$ cat src/rtl/vme_sched_pkg.sv
// Shared definitions for the VME command scheduler: state encoding, R/W bit positions and
// the default device mask.
package vme_sched_pkg;

   typedef enum logic [1:0] {StIdle, StIssue, StWait, StDone} sched_state_e;

   localparam int unsigned CMD_RD_BIT   = 25;
   localparam int unsigned CMD_WR_BIT   = 24;
   localparam logic [31:0] CMD_MASK_DEF = 32'h00a80000;
   localparam logic [15:0] TIMEOUT_VAL  = 16'hFFFF;

   // Mask is ORed in first; only the bit for the requested direction is forced, the other passes.
   function automatic logic [31:0] form_cmd(input logic [31:0] cmd, input logic rnw,
                                            input logic [31:0] mask);
      logic [31:0] w;
      w = cmd | mask;
      if (rnw) w[CMD_RD_BIT] = 1'b1;
      else     w[CMD_WR_BIT] = 1'b1;
      return w;
   endfunction

endpackage

$ cat src/rtl/vme_cmd_sched_rr_arbiter.sv
// Combinational round-robin picker: first set request at or after ptr, wrapping at NREQ-1.
// The pointer register is owned by the caller.
module rr_arbiter #(
   parameter int unsigned NREQ = 2,
   parameter int unsigned PW   = 1
) (
   input  logic [NREQ-1:0] req,
   input  logic [PW-1:0]   ptr,
   input  logic            en,
   output logic [NREQ-1:0] win_oh,
   output logic [PW-1:0]   win_idx
);

   logic        found;
   logic [PW:0] idx;

   always_comb begin
      win_oh  = '0;
      win_idx = '0;
      found   = 1'b0;
      idx     = '0;
      for (int unsigned k = 0; k < NREQ; k++) begin
         idx = {1'b0, ptr} + (PW+1)'(k);
         if (idx >= (PW+1)'(NREQ)) idx = idx - (PW+1)'(NREQ);
         if (en && !found && req[idx[PW-1:0]]) begin
            win_oh[idx[PW-1:0]] = 1'b1;
            win_idx             = idx[PW-1:0];
            found               = 1'b1;
         end
      end
   end

endmodule

$ cat src/rtl/vme_cmd_sched.sv
// Shares the single VME command/data register path between NREQ requesters: round-robin
// arbitration, one-cycle start, wait for completion or timeout, then done to the winner.
module vme_cmd_sched
   import vme_sched_pkg::*;
#(
   parameter int unsigned NREQ     = 2,
   parameter logic [31:0] CMD_MASK = CMD_MASK_DEF,
   parameter int unsigned TIMEOUT  = 255
) (
   input  logic               clk,
   input  logic               rst,
   input  logic [NREQ-1:0]    req,
   input  logic [NREQ-1:0]    req_rnw,
   input  logic [NREQ*32-1:0] req_cmd,
   input  logic [NREQ*32-1:0] req_dat,
   output logic [NREQ-1:0]    grant,
   output logic [NREQ-1:0]    done,
   output logic [15:0]        rdata,
   output logic               timeout_err,
   output logic               busy,
   input  logic               vme_cmd_rd,
   input  logic               vme_dat_wr,
   input  logic [31:0]        vme_dat_reg_out,
   output logic               start,
   output logic [31:0]        vme_cmd_reg,
   output logic [31:0]        vme_dat_reg_in
);

   localparam int unsigned PW       = (NREQ > 1) ? $clog2(NREQ) : 1;
   localparam logic [7:0]  TMO_LAST = 8'(TIMEOUT - 1);

   sched_state_e    state_q;
   logic [PW-1:0]   ptr_q;
   logic [PW-1:0]   win_idx;
   logic [PW-1:0]   ptr_nxt;
   logic [NREQ-1:0] win_oh;
   logic            win_en;
   logic            win_valid;
   logic [7:0]      cnt_q;
   logic [31:0]     sel_cmd;
   logic [31:0]     sel_dat;
   logic            sel_rnw;
   logic            unused_dat_hi;

   assign win_en        = (state_q == StIdle) && vme_cmd_rd;
   assign win_valid     = |win_oh;
   assign sel_cmd       = req_cmd[32*win_idx +: 32];
   assign sel_dat       = req_dat[32*win_idx +: 32];
   assign sel_rnw       = req_rnw[win_idx];
   assign ptr_nxt       = (win_idx == PW'(NREQ - 1)) ? '0 : win_idx + 1'b1;
   assign unused_dat_hi = ^vme_dat_reg_out[31:16];

   rr_arbiter #(
      .NREQ (NREQ),
      .PW   (PW)
   ) u_arb (
      .req     (req),
      .ptr     (ptr_q),
      .en      (win_en),
      .win_oh  (win_oh),
      .win_idx (win_idx)
   );

   always_ff @(posedge clk or posedge rst) begin
      if (rst) begin
         state_q        <= StIdle;
         ptr_q          <= '0;
         cnt_q          <= '0;
         grant          <= '0;
         done           <= '0;
         rdata          <= '0;
         timeout_err    <= 1'b0;
         busy           <= 1'b0;
         start          <= 1'b0;
         vme_cmd_reg    <= CMD_MASK;
         vme_dat_reg_in <= '0;
      end else begin
         unique case (state_q)
            StIdle: begin
               if (win_valid) begin
                  grant          <= win_oh;
                  start          <= 1'b1;
                  busy           <= 1'b1;
                  vme_cmd_reg    <= form_cmd(sel_cmd, sel_rnw, CMD_MASK);
                  vme_dat_reg_in <= sel_dat;
                  ptr_q          <= ptr_nxt;
                  state_q        <= StIssue;
               end
            end
            StIssue: begin
               start   <= 1'b0;
               cnt_q   <= '0;
               state_q <= StWait;
            end
            StWait: begin
               cnt_q <= cnt_q + 8'd1;
               // A completion strobe on the last allowed cycle beats the timeout.
               if (vme_dat_wr) begin
                  rdata   <= vme_dat_reg_out[15:0];
                  done    <= grant;
                  state_q <= StDone;
               end else if (cnt_q == TMO_LAST) begin
                  rdata       <= TIMEOUT_VAL;
                  done        <= grant;
                  timeout_err <= 1'b1;
                  state_q     <= StDone;
               end
            end
            StDone: begin
               done           <= '0;
               timeout_err    <= 1'b0;
               grant          <= '0;
               busy           <= 1'b0;
               vme_cmd_reg    <= CMD_MASK;
               vme_dat_reg_in <= '0;
               state_q        <= StIdle;
            end
            default: state_q <= StIdle;
         endcase
      end
   end

endmodule

$ cat config.mk
export PLATFORM = asap7
export DESIGN_NAME = vme_cmd_sched
export DESIGN_NICKNAME = d
export VERILOG_FILES = /design/src/rtl/vme_sched_pkg.sv /design/src/rtl/vme_cmd_sched_rr_arbiter.sv /design/src/rtl/vme_cmd_sched.sv
export SDC_FILE = /design/constraint.sdc
export NUM_CORES = 1
export LEC_CHECK = 0
export ABC_CLOCK_PERIOD_IN_PS = 610
export BUFFER_PORTS_ARGS = -buffer_cell BUFx2_ASAP7_75t_R
export CAP_MARGIN = 20
export CORE_MARGIN = 1.5
export CORE_UTILIZATION = 50
export CORNER = BC
export DETAILED_ROUTE_END_ITERATION = 12
export PLACE_DENSITY = 0.84
export SLEW_MARGIN = 40
export SYNTH_ARGS = -nofsm -noshare
export SYNTH_HDL_FRONTEND = slang
export SYNTH_SLANG_ARGS = --single-unit
$ cat constraint.sdc
# times in ps, capacitances in fF
create_clock -name clk -period 610 [get_ports clk]
set_clock_uncertainty 15 [all_clocks]
set_input_delay 30.5 -clock clk [delete_from_list [all_inputs] [get_ports clk]]
set_output_delay 30.5 -clock clk [all_outputs]
set_load 1 [all_outputs]
==> flow_metrics.tcl, run 1 <==
set metrics [dict create \
    final-hold-violation-count 0 \
    slew_violations 0 \
    drt_first_pass_iters 4 \
    grt-ovfl-total 0 \
    maxSlewHeadroom 0.427 \
    area_delta_synth_final_pct 69.9 \
    die_h_microns 14.2 \
    cts_buffers 9 \
    grt_use_total 0.125 \
    diodes 0 \
    worstHoldStart "vme_dat_reg_out[0]" \
    crit_fanout 47 \
    clock_latency_ps 50 \
    timing.rr.start "state_q[1]" \
    timing.final.crit_share 0.522 \
    clkTransAtPathRegs_ps 20 \
    async_reset_ff_frac 1.00 \
    placementRows 41 \
    vias_per_cell 6.96 \
    worstHoldPathType "input port to register" \
    clock.fmax_mhz 3140 \
    cp.arrival_ps 340 \
    worstSetupPathType "register to register" \
    ys.warnings.count 1 \
    cp-start-kind "register" \
    start_util 0.510 \
    layout_setup_ws_ps 292 \
    ys_ff_latch 95 \
    cts_root_buf "BUFx4" \
    drtIter0Drc 284 \
    min_path_cells 5 \
    clock_path_buffers 2 \
    drc_errors 0 \
    drtAntennaViolNets 0 \
    globalplace.congestion 0.571 \
    cts_tree "done" \
    cp-end-kind "register" \
    setup_tns_ps 0 \
    wire_per_inst_microns 2.48 \
    io_pins 255 \
    holdPathEnd "rdata[0]" \
    drive_above_1_share 0.624 \
    netlist_area_sq_um 63.1 \
    ys.flop_type "DFFASRHQNx1" \
    final_nets 1148 \
    tightest_slew_ps 183 \
    yosysUniqueCellTypes 30 \
    setup_viol 0 \
    rrSetupSlack_ps 292 \
    core_sq_um 124 \
    startpoint "state_q[1]" \
    cts_resized 0 \
    n_fill_cell 390 \
    clock-sinks 95 \
    syn_area_per_cell_sq_um 0.167 \
    rr_endpoint "vme_cmd_reg[25]" \
    r2r_cells 7 \
    dp_hpwl_microns 1310 \
    die_x_microns 14.2 \
    htreeDepth 3 \
    fin_crit_ps 318 \
    final_cell_mix "521 x BUFx2, 116 x INVx1, 98 x TIEHIx1" \
    wirelength_microns 2650 \
    syn_inst 377 \
    grt_max_degree 64 \
    max-cap-violations 0 \
    p_leak_nw 49.6 \
    power_density_mw_per_mm2 12000 \
    crit_required_ps 631 \
    largest_reg_flops 32 \
    status "finished clean" \
    grt_pass1_vias 5935 \
    port_buffers 229 \
    rsz0062_at_grt "no" \
    post-place-ws_ps 334 \
    die_area_sq_um 203 \
    grt_pass1_wl_microns 3160 \
    final_common_cell "BUFx2" \
    ir_drop_mv 6.05 \
    vias 7429 \
    yosysSeqAreaShare 0.571 \
]
## worst max path at each step
stage | end | cells after the start | slack (ps)
2_1_floorplan | busy | 1 | 391
3_3_place_gp | vme_cmd_reg[25] | 5 | 335
3_5_place_dp | vme_cmd_reg[24] | 5 | 334
4_1_cts | vme_dat_reg_in[29] | 5 | 323
5_1_grt | vme_cmd_reg[25] | 7 | 286
6_report | vme_cmd_reg[25] | 7 | 292
## cells by family after synthesis
group           Yosys count  share of synthesized area
buf+inv                 146                      0.127
simple gates             30                     0.0464
other cells               1                   0.000693
compound gates          105                      0.255
flops                    95                      0.571
## power by group
part / internal [mW] / switching (mW) / total, mW
clock network: 0.0683 / 0.0823 / 0.151
logic: 0.375 / 0.305 / 0.680
registers: 0.387 / 0.0703 / 0.457
## cell usage after synthesis, types with 3 or more instances
master / number / share of area
NOR2x1: 3 / 0.0042
NAND2x1: 5 / 0.0069
AOI22x1: 16 / 0.037
BUFx3: 8 / 0.011
DFFASRHQNx1: 95 / 0.57
BUFx4f: 6 / 0.011
OR5x1: 3 / 0.0055
INVx1: 117 / 0.081
OA211x2: 6 / 0.011
AOI21x1: 4 / 0.0074
OR2x2: 3 / 0.0042
AO21x1: 11 / 0.015
BUFx6f: 3 / 0.0069
BUFx2: 11 / 0.013
AND3x1: 5 / 0.0069
OR3x1: 6 / 0.0083
AO222x2: 59 / 0.16
## worst max-delay path, cell delays in order (launching register included)
cell         delay, ps
DFFASRHQNx1         69
AND3x4              31
AND3x1              55
BUFx3               53
OR3x1               23
BUFx2               13
AO32x1              18
BUFx2               15
## through the flow
stage / cells / total power, mW / util / instance area, sq um / hold slack (ps)
floorplan: 474 / 0.801 / - / 67.3 / 16.3
global placement: 758 / 0.949 / 0.677 / 83.7 / 24.1
detailed placement: 758 / 0.958 / 0.677 / 83.7 / 24.6
CTS: 932 / 1.18 / 0.785 / 97.1 / -19.6
global route: 1067 / 1.32 / 0.866 / 107 / -0.242
finish: 1067 / 1.29 / 0.866 / 107 / 0.548
## repair_timing
| action | CTS | global route |
|---|---|---|
| endpoints found under the hold margin | 85 | 74 |
| hold buffers | 158 | 134 |
| setup buffers | 0 | 0 |
## routing by layer
layer | up-vias | global-route usage | wire (microns)
M1 | 2433 | - | -
M2 | 3713 | 0.245 | 642
M3 | 1095 | 0.250 | 1240
M4 | 186 | 0.0719 | 551
M5 | 2 | 0.0527 | 215
M6 | 0 | 0 | 0
M7 | - | 0 | 0
## area by class of cell
class / count / area, sq um / area share
multi-input combinational: 135 / 19.0 / 0.178
sequential: 95 / 36.0 / 0.336
clock buffer: 12 / 1.56 / 0.0146
tie: 98 / 4.29 / 0.0400
timing repair buffer: 524 / 38.5 / 0.359
tap: 82 / 2.39 / 0.0223
clock inverter: 4 / 0.306 / 0.00286
inverter: 117 / 5.13 / 0.0479
Power figures use the tool's default switching activity.
==> run 2: changes to the inputs <==
--- a/config.mk
+++ b/config.mk
@@ -5,14 +5,14 @@
 export SDC_FILE = /design/constraint.sdc
 export NUM_CORES = 1
 export LEC_CHECK = 0
-export ABC_CLOCK_PERIOD_IN_PS = 610
+export ABC_CLOCK_PERIOD_IN_PS = 300
 export BUFFER_PORTS_ARGS = -buffer_cell BUFx2_ASAP7_75t_R
 export CAP_MARGIN = 20
 export CORE_MARGIN = 1.5
-export CORE_UTILIZATION = 50
+export CORE_UTILIZATION = 47
 export CORNER = BC
 export DETAILED_ROUTE_END_ITERATION = 12
-export PLACE_DENSITY = 0.84
+export PLACE_DENSITY = 0.8
 export SLEW_MARGIN = 40
 export SYNTH_ARGS = -nofsm -noshare
 export SYNTH_HDL_FRONTEND = slang
==> constraint.sdc (replaced) <==
# times in ps, capacitances in fF
create_clock -name clk -period 300 [get_ports clk]
set_clock_uncertainty 15 [all_clocks]
set_input_delay 15 -clock clk [delete_from_list [all_inputs] [get_ports clk]]
set_output_delay 15 -clock clk [all_outputs]
set_load 1 [all_outputs]
==> run 2 against run 1 <==
Effect of this change: sequential share of layout area decreased by 1.3 points; largest power group unchanged; non-clock buffer count increased by 59; power increased by 110%; the run now ends with negative hold slack unresolved.
==> flow_metrics.tcl, run 2 (synthesis gave the netlist of run 1 again) <==
set metrics [dict create \
    grt_pass1_vias 5901 \
    layout_setup_ws_ps 19.7 \
    vias_per_cell 6.46 \
    cts_resized 0 \
    p_leak_nw 52.2 \
    drt_first_pass_iters 5 \
    diodes 0 \
    clock.fmax_mhz 3570 \
    timing.rr.start "state_q[0]" \
    power_frac_comb 0.549 \
    startpoint "state_q[0]" \
    final_cell_mix "578 x BUFx2, 116 x INVx1, 98 x TIEHIx1" \
    io_pins 255 \
    drtAntennaViolNets 0 \
    grt_pass1_wl_microns 2980 \
    rrSetupSlack_ps 20 \
    wire_per_inst_microns 2.20 \
    setup_tns_ps 0 \
    drc_errors 0 \
    drive_above_1_share 0.646 \
    max_stage_delay_ps 65 \
    clkPwrFrac 0.108 \
    worstHoldPathType "input port to register" \
    grt_use_total 0.110 \
    cp-start-kind "register" \
    setup_viol 0 \
    final-hold-violation-count 24 \
    post-place-ws_ps 55.9 \
    path_cells "AND3x4 -> OA211x2 -> BUFx6f -> AO222x2 -> BUFx2 -> BUFx2" \
    timing.hold.ws_ps -19.3 \
    final_nets 1207 \
    timing.final.crit_share 0.934 \
    final_common_cell "BUFx2" \
    cpMostUsedCell "BUFx2" \
    status "complete, but fails checks" \
    slew_violations 0 \
    power_density_mw_per_mm2 23800 \
    seq_area_sq_um 36.0 \
    port_buffers 229 \
    fin_area_sq_um 111 \
    cts_root_buf "BUFx4" \
    failed_checks "negative hold slack" \
    tightest_slew_ps 166 \
    core_sq_um 131 \
    die_h_microns 14.6 \
    cts_tree "done" \
    max-cap-violations 0 \
    p_int_mw 1.74 \
    multi_input_area_sq_um 19.0 \
    clock-sinks 95 \
    cpMaxStageDelayCell "DFFASRHQNx1" \
    die_x_microns 14.6 \
    p_sw_frac 0.343 \
    area_delta_synth_final_pct 76.6 \
    grt-ovfl-total 0 \
    cts_buffers 9 \
    placementRows 42 \
    grt_max_degree 45 \
    worstSetupPathType "register to register" \
    p_sw_mw 0.907 \
    cp.arrival_ps 311 \
    dpl_cell_area_sq_um 84.4 \
    dp_hpwl_microns 1340 \
    vias 7282 \
    clock_path_buffers 2 \
    fin_crit_ps 280 \
    wirelength_microns 2480 \
    largest_reg_flops 32 \
    clock_latency_ps 48 \
    ir_drop_mv 7.12 \
    n_fill_cell 454 \
    clkTransAtPathRegs_ps 21 \
    htreeDepth 3 \
    maxSlewHeadroom 0.480 \
    worstHoldStart "req_cmd[50]" \
    start_util 0.482 \
    crit_fanout 36 \
    globalplace.congestion 0.564 \
    crit_required_ps 331 \
    die_area_sq_um 213 \
    rsz0062_at_grt "no" \
    cp-end-kind "register" \
    drtIter0Drc 183 \
    pwr-share-seq 0.343 \
]
==> run 2: cell count changes in the layout (fill, tap and decap cells not counted), sizes merged <==
cell	before	now
BUF	536	597
INV	121	119
==> run 2: final timing paths <==
| kind | to | depth (start not counted) |
|---|---|---|
| setup / recovery | vme_dat_reg_in[26] | 6 |
| hold / removal | vme_cmd_reg[18] | 3 |
| setup reg to reg | vme_dat_reg_in[26] | 6 |
| hold reg to reg | done[1] | 1 |
| max in group asynchronous | rdata[11] | 6 |
| min in group asynchronous | rdata[15] | 6 |
==> run 2: power groups by stage <==
stage | sequential (mW) | clock [mW] | combinational, mW
4_1_cts | 0.901 | 0.285 | 1.22
3_3_place_gp | 0.909 | 0 | 1.03
2_1_floorplan | 0.898 | 0 | 0.731
6_report | 0.909 | 0.286 | 1.45
3_5_place_dp | 0.915 | 0 | 1.04
5_1_grt | 0.918 | 0.298 | 1.50
==> run 2: cell type report <==
class                   instances  share of cell area
repair buffers                583               0.384
tie cells                      98              0.0385
clock buffers                  14              0.0143
clock inverters                 2             0.00144
multi-input cells             135               0.171
well taps                      84              0.0220
inverters                     117              0.0461
flip-flops and latches         95               0.323
==> run 2: metrics by stage <==
| stage | hold WS (ps) | util | power (mW) | cells |
|---|---|---|---|---|
| 5_1_grt | -21.7 | 0.850 | 2.72 | 1128 |
| 4_1_cts | -34.2 | 0.745 | 2.40 | 939 |
| 3_5_place_dp | 11.0 | 0.644 | 1.96 | 765 |
| 6_report | -19.3 | 0.850 | 2.65 | 1128 |
| 2_1_floorplan | 0.779 | - | 1.63 | 474 |
| 3_3_place_gp | 10.5 | 0.644 | 1.94 | 765 |
==> run 2: repair_timing <==
action                                  CTS  global route
endpoints found under the setup margin    0             0
hold buffers                            158           189
setup buffers                             0             0
hold endpoints to repair                128            67
==> run 2: critical path, delay by kind of cell (launching register included) <==
| kind | cells | cell delay, ps |
|---|---|---|
| buffers and inverters | 3 | 60 |
| flip-flops | 1 | 65 |
| AND/OR/NAND/NOR | 1 | 33 |
| AO/OA/AOI/OAI | 2 | 92 |
==> run 2: layer usage <==
metal	vias to the layer above	wire length, microns	global-route usage
M1	2551	-	-
M2	3672	627	0.196
M3	878	1260	0.222
M4	181	399	0.0618
M5	0	200	0.0658
M6	0	0	0
M7	-	0	0
==> run 3: changes to the inputs <==
--- a/config.mk
+++ b/config.mk
@@ -12,7 +12,7 @@
 export CORE_UTILIZATION = 47
 export CORNER = BC
 export DETAILED_ROUTE_END_ITERATION = 12
-export PLACE_DENSITY = 0.8
+export PLACE_DENSITY = 0.94
 export SLEW_MARGIN = 40
 export SYNTH_ARGS = -nofsm -noshare
 export SYNTH_HDL_FRONTEND = slang
==> run 3 against run 2 <==
Effect of this change: global-route usage rose by 0.40 points; clock power rose by 9.8%; critical path type unchanged; wire length rose by 0.24%; first-iteration DRC count rose by 15%; combinational power barely moved; fmax fell by 3.3%; the flow still finishes with violations (negative hold slack).
==> flow_metrics.tcl, run 3 (synthesis gave the netlist of run 1 again) <==
set metrics [dict create \
    grt_pass1_vias 6075 \
    die_h_microns 14.6 \
    timing.final.crit_share 0.966 \
    ir_drop_mv 7.75 \
    grt_pass1_wl_microns 3090 \
    diodes 0 \
    setup_viol 0 \
    layout_setup_ws_ps 10.3 \
    m2_length_microns 626 \
    grt-ovfl-total 0 \
    clock_latency_ps 47 \
    cts_buffers 9 \
    drc_errors 0 \
    die_x_microns 14.6 \
    crit_fanout 43 \
    die_area_sq_um 213 \
    largest_reg_flops 32 \
    htreeDepth 3 \
    fin_crit_ps 290 \
    clock-sinks 95 \
    wl_m3_microns 1270 \
    path_cells "AND3x4 -> OA21x2 -> NOR2x2 -> BUFx6f -> AO222x2 -> BUFx2 -> BUFx2" \
    timing.hold.ws_ps -19.8 \
    cp-start-kind "register" \
    vias_per_cell 6.50 \
    tightest_slew_ps 158 \
    setup_tns_ps 0 \
    placementRows 42 \
    final_common_cell "BUFx2" \
    drtAntennaViolNets 0 \
    clkTransAtPathRegs_ps 21 \
    maxSlewHeadroom 0.506 \
    cp.arrival_ps 320 \
    crit_required_ps 331 \
    cts_tree "done" \
    worstHoldPathType "input port to register" \
    fin_area_sq_um 112 \
    cts_resized 0 \
    cts_root_buf "BUFx4" \
    max_stage_delay_ps 70 \
    wirelength_microns 2490 \
    finalPower_mw 2.67 \
    drive_above_1_share 0.646 \
    power_density_mw_per_mm2 23900 \
    p_leak_nw 52.6 \
    rsz0062_at_grt "no" \
    cpMostUsedCell "BUFx2" \
    grt_max_degree 44 \
    start_util 0.482 \
    area_delta_synth_final_pct 77.1 \
    max-cap-violations 0 \
    post-place-ws_ps 58.2 \
    cpMaxStageDelayCell "DFFASRHQNx1" \
    vias 7344 \
    wl_m4_microns 392 \
    drt_first_pass_iters 4 \
    cp-end-kind "register" \
    clock.fmax_mhz 3450 \
    slew_violations 0 \
    io_pins 255 \
    dpl_cell_area_sq_um 84.4 \
    drtIter0Drc 210 \
    final_cell_mix "577 x BUFx2, 116 x INVx1, 98 x TIEHIx1" \
    port_buffers 229 \
    final_nets 1208 \
    final-hold-violation-count 21 \
    dp_hpwl_microns 1380 \
    status "complete, but fails checks" \
    clock_path_buffers 2 \
    worstSetupPathType "register to register" \
    globalplace.congestion 0.561 \
    grt_use_total 0.114 \
    core_sq_um 131 \
    wire_per_inst_microns 2.21 \
    failed_checks "negative hold slack" \
]
-- run 3: changes by cell type in the layout (fill, tap and decap cells not counted), sizes merged --
cell  previous run  this run
BUF            597       599
INV            119       118
-- run 3: critical path, delay by kind of cell (launching register included) --
kind / cells / cell delay, ps
simple gates: 2 / 58
flops: 1 / 70
buf+inv: 3 / 55
compound gates: 2 / 64
-- run 3: layout make-up --
| class | instances | area, sq um |
|---|---|---|
| clock buffers | 15 | 1.92 |
| clock inverters | 1 | 0.0875 |
| fillers | 421 | 19.3 |
| inverters | 117 | 5.13 |
| multi-input cells | 135 | 19.0 |
| flip-flops and latches | 95 | 36.0 |
| well taps | 84 | 2.45 |
| tie cells | 98 | 4.29 |
| repair buffers | 584 | 42.8 |
-- run 3: report_power, final --
group,leakage (nW),total [mW],switching [mW],internal (mW)
Combinational,40.3,1.44,0.621,0.815
Clock,1.63,0.314,0.154,0.160
Sequential,10.6,0.920,0.134,0.786
Total,52.6,2.67,0.908,1.76
-- run 3: path summary, 6_finish.rpt --
check                             from              end  slack [ps]  cells past startpoint
max                         state_q[1]   vme_cmd_reg[6]          10                      7
min                        req_cmd[32]   vme_cmd_reg[0]         -20                      3
max reg2reg                 state_q[1]   vme_cmd_reg[6]          10                      7
min reg2reg                   grant[0]          done[0]          23                      1
max in group asynchronous          rst         cnt_q[1]         196                      6
min in group asynchronous          rst  vme_cmd_reg[14]           5                      5
-- run 3: what timing repair did --
| action | in CTS | in global routing |
|---|---|---|
| hold endpoints to repair | 114 | 98 |
| hold buffers | 157 | 190 |
| setup buffers | 0 | 0 |
-- run 3: per-layer routing --
metal,part of all wire,vias to the layer above,track usage
M1,-,2553,-
M2,0.25,3747,0.198
M3,0.51,851,0.240
M4,0.16,193,0.0590
M5,0.082,0,0.0664
M6,0,0,0
M7,0,-,0
-- run 3: per-stage QoR --
| stage | utilization | instances | hold slack [ps] |
|---|---|---|---|
| 4_1_cts | 0.747 | 939 | -34.2 |
| 3_3_place_gp | 0.644 | 766 | 13.5 |
| 2_1_floorplan | - | 474 | 0.779 |
| 5_1_grt | 0.853 | 1129 | -22.9 |
| 3_5_place_dp | 0.644 | 766 | 13.4 |
| 6_report | 0.853 | 1129 | -19.8 |
